$ cat config.mk
export PLATFORM = ihp-sg13g2
export DESIGN_NAME = mul_arbiter
export DESIGN_NICKNAME = d
export VERILOG_FILES = /design/src/rtl/mul_arbiter.sv
export SDC_FILE = /design/constraint.sdc
export NUM_CORES = 1
export LEC_CHECK = 0
export ABC_AREA = 0
export ABC_CLOCK_PERIOD_IN_PS = 1800
export BUFFER_PORTS_ARGS = -buffer_cell sg13g2_buf_2
export CORE_ASPECT_RATIO = 1.75
export CORE_MARGIN = 18
export CORE_UTILIZATION = 48
export CTS_BUF_LIST = sg13g2_buf_4 sg13g2_buf_8
export CTS_CLUSTER_SIZE = 4
export DETAILED_ROUTE_END_ITERATION = 7
export PLACE_DENSITY = 0.93
export SYNTH_ARGS = -nofsm -noshare
export SYNTH_HDL_FRONTEND = slang
export SYNTH_SLANG_ARGS = --single-unit
$ cat constraint.sdc
create_clock -name clk -period 1.8 [get_ports clk]
set_clock_uncertainty 0.1 [all_clocks]
set_input_delay 0.36 -clock clk [delete_from_list [all_inputs] [get_ports clk]]
set_output_delay 0.36 -clock clk [all_outputs]
set_load 0.02 [all_outputs]
$ cat src/rtl/mul_arbiter.sv
// mul_arbiter: round-robin scheduler that shares one iterative shift-add
// multiplier among N_REQ requesters. The winner's operands are latched, the
// multiplier is sequenced through clear/load/run, and the truncated product
// is returned with a one-cycle ack to the winning requester.
//
// Optional build macro MUL_ARB_ZERO_BYPASS_EN: when defined, a grant whose
// A or B operand is zero skips the multiplier and completes with result 0
// two cycles after the request is sampled.
module mul_arbiter #(
   parameter int N_BITS = 32,
   parameter int N_REQ  = 3
) (
   input  logic                      clk,
   input  logic                      rst,
   input  logic [N_REQ-1:0]          req,
   input  logic [N_REQ*N_BITS-1:0]   a_in,
   input  logic [N_REQ*N_BITS-1:0]   b_in,
   output logic [N_REQ-1:0]          grant,
   output logic [N_REQ-1:0]          ack,
   output logic [N_BITS-1:0]         result,
   output logic                      busy,
   output logic [N_BITS-1:0]         mul_a,
   output logic [N_BITS-1:0]         mul_b,
   output logic                      mul_start,
   output logic                      mul_rst,
   input  logic [N_BITS-1:0]         mul_out
);

   localparam int PW = (N_REQ > 1) ? $clog2(N_REQ) : 1;
   localparam int CW = (N_BITS > 1) ? $clog2(N_BITS) : 1;
   localparam logic [PW-1:0] PTR_INIT = PW'(N_REQ - 1);
   localparam logic [CW-1:0] CNT_LAST = CW'(N_BITS - 1);
   localparam logic [N_REQ-1:0] ONE_HOT0 = {{(N_REQ-1){1'b0}}, 1'b1};

   typedef enum logic [2:0] {
      IDLE  = 3'd0,
      CLEAR = 3'd1,
      LOAD  = 3'd2,
      RUN   = 3'd3,
      DONE  = 3'd4
   } state_t;

   state_t              state;
   state_t              next_state;
   logic [PW-1:0]       ptr;
   logic [CW-1:0]       cnt;

   logic [PW:0]         shamt;
   logic [2*N_REQ-1:0]  req_rot_full;
   logic [N_REQ-1:0]    req_rot;
   int                  sel_sum;
   logic                win_found;
   logic [PW-1:0]       win_idx;
   logic [N_BITS-1:0]   win_a;
   logic [N_BITS-1:0]   win_b;
   logic                skip;

`ifdef MUL_ARB_ZERO_BYPASS_EN
   logic                bypass;
`endif

   // Round-robin pick: rotate requests so the one after the last winner is bit 0.
   always_comb begin
      shamt        = {1'b0, ptr} + {{PW{1'b0}}, 1'b1};
      req_rot_full = {req, req} >> shamt;
      req_rot      = req_rot_full[N_REQ-1:0];
      win_found    = 1'b0;
      sel_sum      = 0;
      // Scan downward so the lowest rotated position (closest to ptr+1) wins.
      for (int k = N_REQ - 1; k >= 0; k--) begin
         win_found = win_found | req_rot[k];
         sel_sum   = req_rot[k] ? (int'(ptr) + 1 + k) : sel_sum;
      end
      sel_sum = (sel_sum >= N_REQ) ? (sel_sum - N_REQ) : sel_sum;
      win_idx = PW'(sel_sum);
      win_a   = a_in[win_idx*N_BITS +: N_BITS];
      win_b   = b_in[win_idx*N_BITS +: N_BITS];
`ifdef MUL_ARB_ZERO_BYPASS_EN
      skip    = (win_a == {N_BITS{1'b0}}) || (win_b == {N_BITS{1'b0}});
`else
      skip    = 1'b0;
`endif
   end

   // State register; reset returns the sequencer to IDLE from any state.
   always_ff @(posedge clk) begin
      if (rst) begin
         state <= IDLE;
      end else begin
         state <= next_state;
      end
   end

   // Next-state decode for the clear/load/run sequence.
   always_comb begin
      next_state = state;
      case (state)
         IDLE: begin
            if (win_found) begin
               next_state = skip ? DONE : CLEAR;
            end else begin
               next_state = IDLE;
            end
         end
         CLEAR: next_state = LOAD;
         LOAD:  next_state = RUN;
         RUN: begin
            if (cnt == CNT_LAST) begin
               next_state = DONE;
            end else begin
               next_state = RUN;
            end
         end
         DONE:    next_state = IDLE;
         default: next_state = IDLE;
      endcase
   end

   // Datapath: grant/operand latch, step counter, result capture and ack pulse.
   always_ff @(posedge clk) begin
      if (rst) begin
         grant     <= '0;
         ack       <= '0;
         result    <= '0;
         mul_a     <= '0;
         mul_b     <= '0;
         mul_start <= 1'b0;
         cnt       <= '0;
         ptr       <= PTR_INIT;
`ifdef MUL_ARB_ZERO_BYPASS_EN
         bypass    <= 1'b0;
`endif
      end else begin
         ack       <= '0;
         mul_start <= (next_state == LOAD);
         case (state)
            IDLE: begin
               if (win_found) begin
                  grant  <= ONE_HOT0 << win_idx;
                  mul_a  <= win_a;
                  mul_b  <= win_b;
                  ptr    <= win_idx;
`ifdef MUL_ARB_ZERO_BYPASS_EN
                  bypass <= skip;
`endif
               end
               cnt <= '0;
            end
            RUN: begin
               if (cnt == CNT_LAST) begin
                  cnt <= '0;
               end else begin
                  cnt <= cnt + {{(CW-1){1'b0}}, 1'b1};
               end
            end
            DONE: begin
`ifdef MUL_ARB_ZERO_BYPASS_EN
               result <= bypass ? {N_BITS{1'b0}} : mul_out;
`else
               result <= mul_out;
`endif
               ack    <= grant;
               grant  <= '0;
            end
            default: begin
               cnt <= cnt;
            end
         endcase
      end
   end

   // Multiplier is held in reset during rst and for the single CLEAR cycle.
   assign mul_rst = rst | (state == CLEAR);
   assign busy    = (state != IDLE);

endmodule

==> run summary, run 1 <==
=====================================================================================
Least-Margin Pin Slew ..................................................       204 ps
Starting density of the core ...........................................        49.4%
Routability-driven placement congestion ratio ..........................        0.661
Count of final hold-check violations ...................................            0
Final slew viol count ..................................................            0
Die Span X .............................................................       149 um
Number of buffers added by the clock tree synthesis step ...............           49
Final setup violation count ............................................            0
MaxCap Viol Count ......................................................            0
P&R area growth vs syn .................................................        45.7%
Fraction of layout cells with a size suffix above 1 ....................        35.8%
Slew Limit Headroom ....................................................        91.9%
Setup Crit Path Kind ................................................... flop to primary output
Sequential element share of the synthesized area .......................        51.8%
Endpoint arrival time on the critical path .............................      1160 ps
Count of synthesis-stage warnings from yosys ...........................            1
Remaining DRCs .........................................................            0
Maximum fanout along the worst path ....................................            8
Average vias per placed instance .......................................         5.38
Largest vdd supply drop ................................................      6710 uV
Total of fill cells in the finished design .............................          953
Clock tree from TritonCTS ..............................................        built
Global routing's busiest layer .........................................       Metal2
Number of nets in the finished design ..................................        1,348
Total power per unit cell area .........................................  494 nW/um^2
Post-layout power ......................................................      7700 uW
Fraction of the cycle the final worst path needs .......................        90.1%
Number of hold-repair buffers added at the cts stage ...................            0
Kind of capture point of the worst setup path .......................... primary output
Number of global-route vias before repair ..............................        6,153
DR WL/cell .............................................................      27.9 um
Final period demand of the worst path ..................................      1620 ps
Static power due to leakage ............................................     0.508 uW
Count of distinct cell types in the synthesized netlist ................           28
Core Area .............................................................. 21,700 sq um
Top Ports ..............................................................          334
Final design instance area without fill ................................ 15,600 sq um
Post-synthesis instance total ..........................................          603
Clock latency on the worst-skew pair ...................................       290 ps
Flops & latches, synth .................................................          113
Metal4 Resource Use GR .................................................       0.805%
# Taps .................................................................            0
Worst-case hold slack ..................................................       139 ps
Number of buffers inserted to repair setup after CTS ...................            0
Clock Tree Buf Depth ...................................................            3
Result of the run ...................................................... finished, violations left
Number of clock sinks ..................................................          113
Unrepaired setup endpoints after global routing ........................           no
Number of antenna violations at the first check in global routing ......            0
Post-CTS sizing ........................................................            0
Metal3 Resource Use GR .................................................        19.0%
Area of the mapped netlist ............................................. 10,700 sq um
Count of vias placed by the detailed router ............................        6,093
Die area ............................................................... 34,700 sq um
Synthesized area per cell ..............................................   17.7 sq um
TritonRoute pass-1 iters ...............................................            4
Amount of wire on Metal4 after detailed routing ........................      1660 um
Clock-pin slew of the registers on the worst-case setup and hold paths .        20 ps
Grt ovf ................................................................            0
Overall die height .....................................................       233 um
Metal2 Use GR ..........................................................        30.0%
Count of inserted antenna diode cells ..................................            0
Standard-cell row count ................................................           51
Detailed router's first-iteration violation count ......................          468
Largest net degree at the start of global routing ......................           17
Pins over their fanout limit ...........................................            1
Startpoint Class .......................................................         flop
Post-DP HPWL ...........................................................    25,500 um
First-pass GRT wire length .............................................    46,100 um
Total GRT Usage ........................................................        12.2%
Post-place instance area ............................................... 14,300 sq um
Total Routed Length ....................................................    31,600 um
Flip-flop cell with the highest count after synthesis ..................     dfrbpq_1
Metal2 layer wirelength in the final routing ...........................    15,600 um
Data required time of the worst path ...................................      1340 ps
Class of the tightest hold or removal check ............................ input pin to flop
Antenna viol nets, final ...............................................            0
F_max ..................................................................      617 MHz
Cell chosen for the clock root .........................................        buf_8
Depth of the CTS H-tree ................................................            5
Violated checks ........................................................ max-fanout violations
Setup total negative slack .............................................         0 ps
I/O Buffers ............................................................          333
Total Metal3 wirelength after detailed routing .........................    14,400 um
=====================================================================================
-- cells in the final DEF, fill, tap and decap left out, drive strengths merged, types with 4 or more instances in the layout --
master  instances
a21o            4
a21oi          37
a221oi          4
a22oi          70
and2            8
buf           450
dfrbpq        113
inv            20
mux2           65
nand2         203
nor2           14
nor2b           5
nor3            5
o21ai           8
tiehi         113
-- worst max-delay path, cell delays in order, from the launching register on --
cell,delay [ps]
dfrbpq_1,190
buf_1,160
inv_1,180
nand3b_1,160
nand2_1,70
buf_2,110
-- per-layer routing --
metal / part of all wire (%) / vias to the layer above
Metal4: 5.2 / 2
Metal2: 49 / 2730
Metal5: 0.013 / -
Metal1: - / 3109
Metal3: 46 / 252
-- where the power goes --
group | internal (uW) | total (uW) | switching [uW]
combinational | 465 | 1000 | 536
clock | 2010 | 2930 | 917
sequential | 3690 | 3770 | 87.1
-- state kept, by name (all words and copies together), names as in the netlist, 2 cells and up --
register and cells:
mul_b 32, grant 3, cnt 5, mul_a 32
result 32, ptr 2, ack 3, state 3
-- logic make-up (layout without fill, tap and decap cells) --
group	after synthesis	after routing	share of synthesized area, %
and+or+nand+nor	248	248	17.7
DFF	113	113	51.8
other	1	113	0.0679
muxes	65	65	11.0
buffers and inverters	53	470	7.52
AOI/OAI and AO/OA	123	123	11.9
-- cell usage after synthesis, types with 4 or more instances --
library cell	number	area, sq um
inv_1	5	27.2
nor2_1	13	94.3
nor3_1	4	36.3
and2_1	8	72.6
buf_2	14	127
buf_4	12	174
buf_16	7	318
nand2_1	203	1470
mux2_1	65	1180
buf_1	12	87.1
a21oi_1	37	336
a22oi_1	70	759
o21ai_1	8	72.6
nor2b_1	4	36.3
a21o_1	4	50.8
dfrbpq_1	113	5540
a221oi_1	4	58.1
-- worst paths after layout --
path                                            start  slack (ps)                       to  depth (start not counted)
worst min register to register  grant[1]$_SDFFE_PP0P_         190        ack[1]$_SDFF_PP0_                          1
worst min-delay path                      mul_out[22]         140  result[22]$_SDFFE_PP0P_                          3
worst max-delay path              state[1]$_SDFF_PP0_         180                  mul_rst                          5
worst max register to register    state[2]$_SDFF_PP0_         270   mul_b[31]$_SDFFE_PP0P_                          7
-- through the flow --
step / setup WS (ps) / util, % / instances
after floorplan: 435 / - / 715
after global placement: 138 / 66.2 / 1068
after detailed placement: 82.5 / 66.2 / 1068
after CTS: 181 / 72.0 / 1132
after global routing: 58.0 / 72.0 / 1132
final: 178 / 72.0 / 1132
-- layout make-up --
| type | instances | area [sq um] | area share [%] |
|---|---|---|---|
| Sequential cell | 113 | 5540 | 35.5 |
| Multi-Input combinational cell | 436 | 4350 | 27.9 |
| Clock buffer | 49 | 1160 | 7.42 |
| Inverter | 5 | 27.2 | 0.175 |
| Tie cell | 113 | 820 | 5.26 |
| Clock inverter | 15 | 81.6 | 0.524 |
| Timing Repair Buffer | 401 | 3610 | 23.2 |
Note: power is estimated with default switching activity, not from simulation.
==> run 2, diff against run 1 <==
--- a/config.mk
+++ b/config.mk
@@ -14,7 +14,7 @@
 export CTS_BUF_LIST = sg13g2_buf_4 sg13g2_buf_8
 export CTS_CLUSTER_SIZE = 4
 export DETAILED_ROUTE_END_ITERATION = 7
-export PLACE_DENSITY = 0.93
+export PLACE_DENSITY = 0.83
 export SYNTH_ARGS = -nofsm -noshare
 export SYNTH_HDL_FRONTEND = slang
 export SYNTH_SLANG_ARGS = --single-unit
==> run summary, run 2 (synthesis gave the netlist of run 1 again) <==
=====================================================================================
Largest net degree at the start of global routing ......................           17   unchanged
Total of fill cells in the finished design .............................        1,041   +9.2%
Leading cell type in the layout, fill and taps excluded ................        buf_2
Cell chosen for the clock root .........................................        buf_8
Startpoint Class .......................................................         flop
Clock tree from TritonCTS ..............................................        built
Number of global-route vias before repair ..............................        5,797   -5.8%
Least-Margin Pin Slew ..................................................       295 ps   +91.1 ps
Result of the run ...................................................... finished, violations left
Unrepaired setup endpoints after global routing ........................           no
Remaining DRCs .........................................................            0   unchanged
Number of nets in the finished design ..................................        1,343   -0.37%
Number of hold-repair buffers added at the cts stage ...................            0   unchanged
P&R area growth vs syn .................................................        46.4%
Worst slack after detailed placement ...................................      94.5 ps   +11.9 ps
Post-DP HPWL ...........................................................    24,500 um   -3.8%
PnR worst setup slack ..................................................       200 ps   +21.2 ps
Top Ports ..............................................................          334   unchanged
Total power per unit cell area .........................................  492 nW/um^2   -0.53%
Total GRT Usage ........................................................        11.4%   -0.77 points
Kind of capture point of the worst setup path .......................... primary output
Number of buffers inserted to repair setup after CTS ...................            0   unchanged
Number of buffers added by the clock tree synthesis step ...............           49   unchanged
Overall die height .....................................................       233 um   unchanged
Clock Tree Buf Depth ...................................................            3   unchanged
Clock-pin slew of the registers on the worst-case setup and hold paths .        20 ps   about the same
Violated checks ........................................................ max-fanout violations
Fraction of the cycle the final worst path needs .......................        88.9%   -1.2 points
Number of antenna violations at the first check in global routing ......            0   unchanged
Sequential Power Share .................................................        49.0%   about the same
Registers with the highest flip-flop counts ............................ mul_a: 32 flops, mul_b: 32 flops, result: 32 flops
Clock latency on the worst-skew pair ...................................       300 ps   about the same
DR WL/cell .............................................................      26.6 um   -4.6%
Combinational fraction of design power .................................        13.1%   about the same
Highest-count cells in the layout ignoring fill and taps ............... buf_2, nand2_1, dfrbpq_1, tiehi, a22oi_1
Placed cell count ......................................................        1,063   -0.47%
Largest vdd supply drop ................................................    26,900 uV   +300%
Count of final hold-check violations ...................................            0   unchanged
I/O Buffers ............................................................          333   unchanged
Core Area .............................................................. 21,700 sq um   unchanged
Die area ............................................................... 34,700 sq um   unchanged
Pins over their fanout limit ...........................................            1   unchanged
Routability-driven placement congestion ratio ..........................        0.664   +0.53%
MaxCap Viol Count ......................................................            0   unchanged
Detailed router's first-iteration violation count ......................          424   -9.4%
Count of inserted antenna diode cells ..................................            0   unchanged
First-pass GRT wire length .............................................    43,500 um   -5.7%
Power Internal .........................................................      6180 uW   +0.31%
Antenna viol nets, final ...............................................            0   unchanged
Depth of the CTS H-tree ................................................            5   unchanged
Critical-path cell list ................................................ buf_1 > inv_1 > nand3b_1 > nand2_1 > buf_2
Net switching power of the design ......................................      1520 uW   -1.6%
Stage delay of the slowest cell on the critical path ...................       200 ps   about the same
Clock power frac .......................................................        38.0%   about the same
Reg-to-reg setup timing slack ..........................................       290 ps   +20 ps
Class of the tightest hold or removal check ............................ input pin to flop
Setup total negative slack .............................................         0 ps   unchanged
Die Span X .............................................................       149 um   unchanged
Setup Crit Path Kind ................................................... flop to primary output
Data required time of the worst path ...................................      1340 ps   about the same
Count of vias placed by the detailed router ............................        5,839   -4.2%
Final period demand of the worst path ..................................      1600 ps   -21.2 ps
Total Routed Length ....................................................    30,000 um   -5.0%
Standard-cell row count ................................................           51   unchanged
TritonRoute pass-1 iters ...............................................            5   +1
Final setup violation count ............................................            0   unchanged
Average vias per placed instance .......................................         5.18   -3.7%
# Taps .................................................................            0   unchanged
F_max ..................................................................      625 MHz   +1.3%
Number of clock sinks ..................................................          113   unchanged
Post-CTS sizing ........................................................            0   unchanged
Starting density of the core ...........................................        49.4%   unchanged
Endpoint arrival time on the critical path .............................      1140 ps   -20 ps
Fraction of layout cells with a size suffix above 1 ....................        36.3%   +0.51 points
CP max-delay cell ......................................................     dfrbpq_1
Slew Limit Headroom ....................................................        88.2%   -3.6 points
Grt ovf ................................................................            0   unchanged
Final Instance Count excl. Fillers .....................................        1,127   -0.44%
Final slew viol count ..................................................            0   unchanged
Static power due to leakage ............................................     0.484 uW   -4.9%
Maximum fanout along the worst path ....................................            8   unchanged
Switching share of total power .........................................        19.7%   -0.30 points
=====================================================================================
## run 2: cell count changes in the layout (fill, tap and decap cells not counted)
cell   before  now
buf_1      48   39
buf_8      53   60
buf_2     348  345
## run 2: area by class of cell
type                    count  area [sq um]  area share (%)
flip-flops and latches    113          5540            35.4
multi-input cells         436          4350            27.8
repair buffers            396          3690            23.6
clock buffers              49          1160            7.38
tie cells                 113           820            5.24
clock inverters            15          81.6           0.522
inverters                   5          27.2           0.174
## run 2: critical path, delay by kind of cell (launching register included)
kind / cells / cell delay [ps]
buf+inv: 3 / 410
simple gates: 2 / 240
flops: 1 / 200
## run 2: metal layers
layer | wire (um) | track usage [%] | up-vias
Metal4 | 1130 | 0.376 | 0
Metal2 | 14800 | 27.5 | 2575
Metal3 | 14100 | 18.6 | 172
Metal1 | - | - | 3092
Metal5 | 0 | 0 | -
## run 2: stage by stage
step | power [uW] | hold slack [ps] | cell area [sq um] | util, %
final | 7700 | 135 | 15700 | 72.3
after global routing | 7940 | 116 | 15700 | 72.3
after CTS | 7710 | 124 | 15700 | 72.3
after detailed placement | 4790 | 180 | 14400 | 66.6
after global placement | 4770 | 181 | 14400 | 66.5
after floorplan | 4340 | 205 | 11500 | -
## run 2: path summary, 6_finish.rpt
kind,startpoint,end,cells after the start
max reg2reg,ptr[0]$_SDFFE_PP0P_,mul_b[8]$_SDFFE_PP0P_,8
min,rst,grant[0]$_SDFFE_PP0P_,2
max,state[1]$_SDFF_PP0_,mul_rst,5
min reg2reg,grant[1]$_SDFFE_PP0P_,ack[1]$_SDFF_PP0_,1
## run 2: power groups by stage
stage | Sequential, uW | Combinational, uW | Clock, uW
after floorplan | 3880 | 457 | 0
final | 3770 | 1010 | 2920
after CTS | 3770 | 999 | 2940
after global placement | 3790 | 979 | 0
after detailed placement | 3790 | 994 | 0
after global routing | 3780 | 1080 | 3080
==> run 3, diff against run 2 <==
--- a/config.mk
+++ b/config.mk
@@ -8,13 +8,17 @@
 export ABC_AREA = 0
 export ABC_CLOCK_PERIOD_IN_PS = 1800
 export BUFFER_PORTS_ARGS = -buffer_cell sg13g2_buf_2
+export CELL_PAD_IN_SITES_DETAIL_PLACEMENT = 0
+export CELL_PAD_IN_SITES_GLOBAL_PLACEMENT = 1
 export CORE_ASPECT_RATIO = 1.75
 export CORE_MARGIN = 18
-export CORE_UTILIZATION = 48
+export CORE_UTILIZATION = 37
 export CTS_BUF_LIST = sg13g2_buf_4 sg13g2_buf_8
 export CTS_CLUSTER_SIZE = 4
 export DETAILED_ROUTE_END_ITERATION = 7
-export PLACE_DENSITY = 0.83
+export GPL_ROUTABILITY_DRIVEN = 1
+export HOLD_SLACK_MARGIN = 0.08
+export PLACE_DENSITY_LB_ADDON = 0.1
 export SYNTH_ARGS = -nofsm -noshare
 export SYNTH_HDL_FRONTEND = slang
 export SYNTH_SLANG_ARGS = --single-unit
==> run summary, run 3 (synthesis gave the netlist of run 1 again) <==
=====================================================================================
Final period demand of the worst path ..................................      1560 ps   -36.7 ps
TritonRoute pass-1 iters ...............................................            4   -1
Kind of capture point of the worst setup path .......................... primary output
Leading cell type in the layout, fill and taps excluded ................        buf_2
Data required time of the worst path ...................................      1340 ps   about the same
Total GRT Usage ........................................................        9.28%   -2.1 points
DR WL/cell .............................................................      26.4 um   -0.82%
Clock power frac .......................................................        38.3%   +0.3 points
Count of final hold-check violations ...................................            0   unchanged
Detailed router's first-iteration violation count ......................          215   -49%
Number of antenna violations at the first check in global routing ......            0   unchanged
Placed cell count ......................................................        1,073   +0.94%
Hold depth .............................................................            3   +1
Starting density of the core ...........................................        37.4%   -12 points
Die area ............................................................... 42,900 sq um   +24%
Endpoint arrival time on the critical path .............................      1100 ps   -40 ps
Net switching power of the design ......................................      1530 uW   +1.1%
Setup total negative slack .............................................         0 ps   unchanged
Hold Path Origin .......................................................  mul_out[10]
Clock latency on the worst-skew pair ...................................       300 ps   about the same
Post-CTS sizing ........................................................            0   unchanged
Sequential Power Share .................................................        48.8%   -0.2 points
Startpoint Class .......................................................         flop
Total power per unit cell area .........................................  493 nW/um^2   +0.19%
Post-place instance area ............................................... 14,400 sq um   about the same
Multi-input logic area .................................................   4350 sq um   unchanged
Number of global-route vias before repair ..............................        6,085   +5.0%
Switching share of total power .........................................        19.9%   +0.19 points
Final design instance area without fill ................................ 15,600 sq um   about the same
Registers with the highest flip-flop counts ............................ mul_a: 32 flops, mul_b: 32 flops, result: 32 flops
Number of hold-repair buffers added at the cts stage ...................            0   unchanged
P&R area growth vs syn .................................................        46.4%   about the same
Cell chosen for the clock root .........................................        buf_8
First-pass GRT wire length .............................................    43,600 um   +0.17%
Total Routed Length ....................................................    30,100 um   about the same
Utilization after layout ...............................................        54.8%   -18 points
Slew Limit Headroom ....................................................        89.5%   +1.3 points
Startpoint of the worst-slack reg-to-reg timing path ................... state[2]$_SDFF_PP0_
Fraction of layout cells with a size suffix above 1 ....................        35.5%   -0.76 points
Largest vdd supply drop ................................................    14,900 uV   -44%
Grt ovf ................................................................            0   unchanged
Core Area .............................................................. 28,600 sq um   +32%
Overall die height .....................................................       261 um   +12%
Maximum fanout along the worst path ....................................            7   -1
Antenna viol nets, final ...............................................            0   unchanged
I/O Buffers ............................................................          333   unchanged
MaxCap Viol Count ......................................................            0   unchanged
Depth of the CTS H-tree ................................................            5   unchanged
Routability-driven placement congestion ratio ..........................        0.641   -3.5%
Average vias per placed instance .......................................         4.93   -4.9%
Reg area ...............................................................   5540 sq um   unchanged
Number of buffers added by the clock tree synthesis step ...............           49   unchanged
Highest-count cells in the layout ignoring fill and taps ............... buf_2, nand2_1, dfrbpq_1, tiehi, a22oi_1
Die Span X .............................................................       165 um   +11%
Standard-cell row count ................................................           59   +16%
Least-Margin Pin Slew ..................................................       263 ps   -32.2 ps
Clock tree from TritonCTS ..............................................        built
Largest net degree at the start of global routing ......................           17   unchanged
Power Internal .........................................................      6180 uW   about the same
Total of fill cells in the finished design .............................        1,708   +64%
Pins over their fanout limit ...........................................            1   unchanged
Top Ports ..............................................................          334   unchanged
Count of inserted antenna diode cells ..................................            0   unchanged
Static power due to leakage ............................................     0.893 uW   +85%
# Taps .................................................................            0   unchanged
Number of buffers inserted to repair setup after CTS ...................            0   unchanged
Remaining DRCs .........................................................            0   unchanged
Final setup violation count ............................................            0   unchanged
Count of vias placed by the detailed router ............................        5,604   -4.0%
Combinational fraction of design power .................................        12.9%   -0.2 points
Reg-to-reg setup timing slack ..........................................       350 ps   +60 ps
Post-DP HPWL ...........................................................    24,900 um   +1.5%
Post-layout power ......................................................      7710 uW   +0.16%
Setup Crit Path Kind ................................................... flop to primary output
Cell depth of the worst flop-to-flop path ..............................            7   -1
Endpoint of the most critical register-to-register path ................ mul_a[25]$_SDFFE_PP0P_
Result of the run ...................................................... finished, violations left
Worst hold path endpoint ............................................... result[10]$_SDFFE_PP0P_
Violated checks ........................................................ max-fanout violations
Clock Tree Buf Depth ...................................................            3   unchanged
Number of nets in the finished design ..................................        1,353   +0.74%
Fraction of the cycle the final worst path needs .......................        86.9%   -2.0 points
F_max ..................................................................      640 MHz   +2.3%
Number of clock sinks ..................................................          113   unchanged
Class of the tightest hold or removal check ............................ input pin to flop
Clock-pin slew of the registers on the worst-case setup and hold paths .        20 ps   about the same
Unrepaired setup endpoints after global routing ........................           no
Final slew viol count ..................................................            0   unchanged
Final Instance Count excl. Fillers .....................................        1,137   +0.89%
=====================================================================================
run 3: power by group through the flow:
| stage | Sequential [uW] | Clock, uW | Combinational [uW] |
|---|---|---|---|
| global placement | 3780 | 0 | 1000 |
| finish | 3760 | 2950 | 995 |
| detailed placement | 3790 | 0 | 1000 |
| CTS | 3760 | 2990 | 1000 |
| floorplan | 3880 | 0 | 457 |
| global route | 3780 | 3140 | 1080 |
run 3: cell type report:
class	count	area share, %
sequential	113	35.4
multi-input combinational	436	27.8
clock inverter	15	0.522
tie	113	5.24
clock buffer	49	7.39
inverter	5	0.174
timing repair buffer	406	23.5
run 3: routing by layer:
metal   GRT usage (%)  wire (um)
Metal4              0        189
Metal5              0          0
Metal3           16.7      15300
Metal2           20.7      14600
run 3: worst max-delay path by stage:
| stage | endpoint | from | slack [ps] | cells after the start |
|---|---|---|---|---|
| 6_report | mul_rst | state[1]$_SDFF_PP0_ | 240 | 5 |
| 5_1_grt | mul_rst | state[1]$_SDFF_PP0_ | 130 | 5 |
| 4_1_cts | mul_rst | state[1]$_SDFF_PP0_ | 220 | 5 |
| 3_5_place_dp | mul_b[17]$_SDFFE_PP0P_ | req[0] | 140 | 9 |
| 3_3_place_gp | mul_b[17]$_SDFFE_PP0P_ | req[0] | 130 | 9 |
| 2_1_floorplan | mul_a[10]$_SDFFE_PP0P_ | req[2] | 430 | 8 |
run 3: critical path: stages (launching register included):
cell and delay (ps):
dfrbpq_1 210, buf_1 140, inv_1 160, nand3b_1 130, nand2_1 70, buf_2 110
run 3: through the flow:
stage	hold slack, ps	setup WS (ps)
after floorplan	205	435
after global placement	174	130
after detailed placement	184	136
after CTS	116	220
after global routing	99.9	132
final	131	236
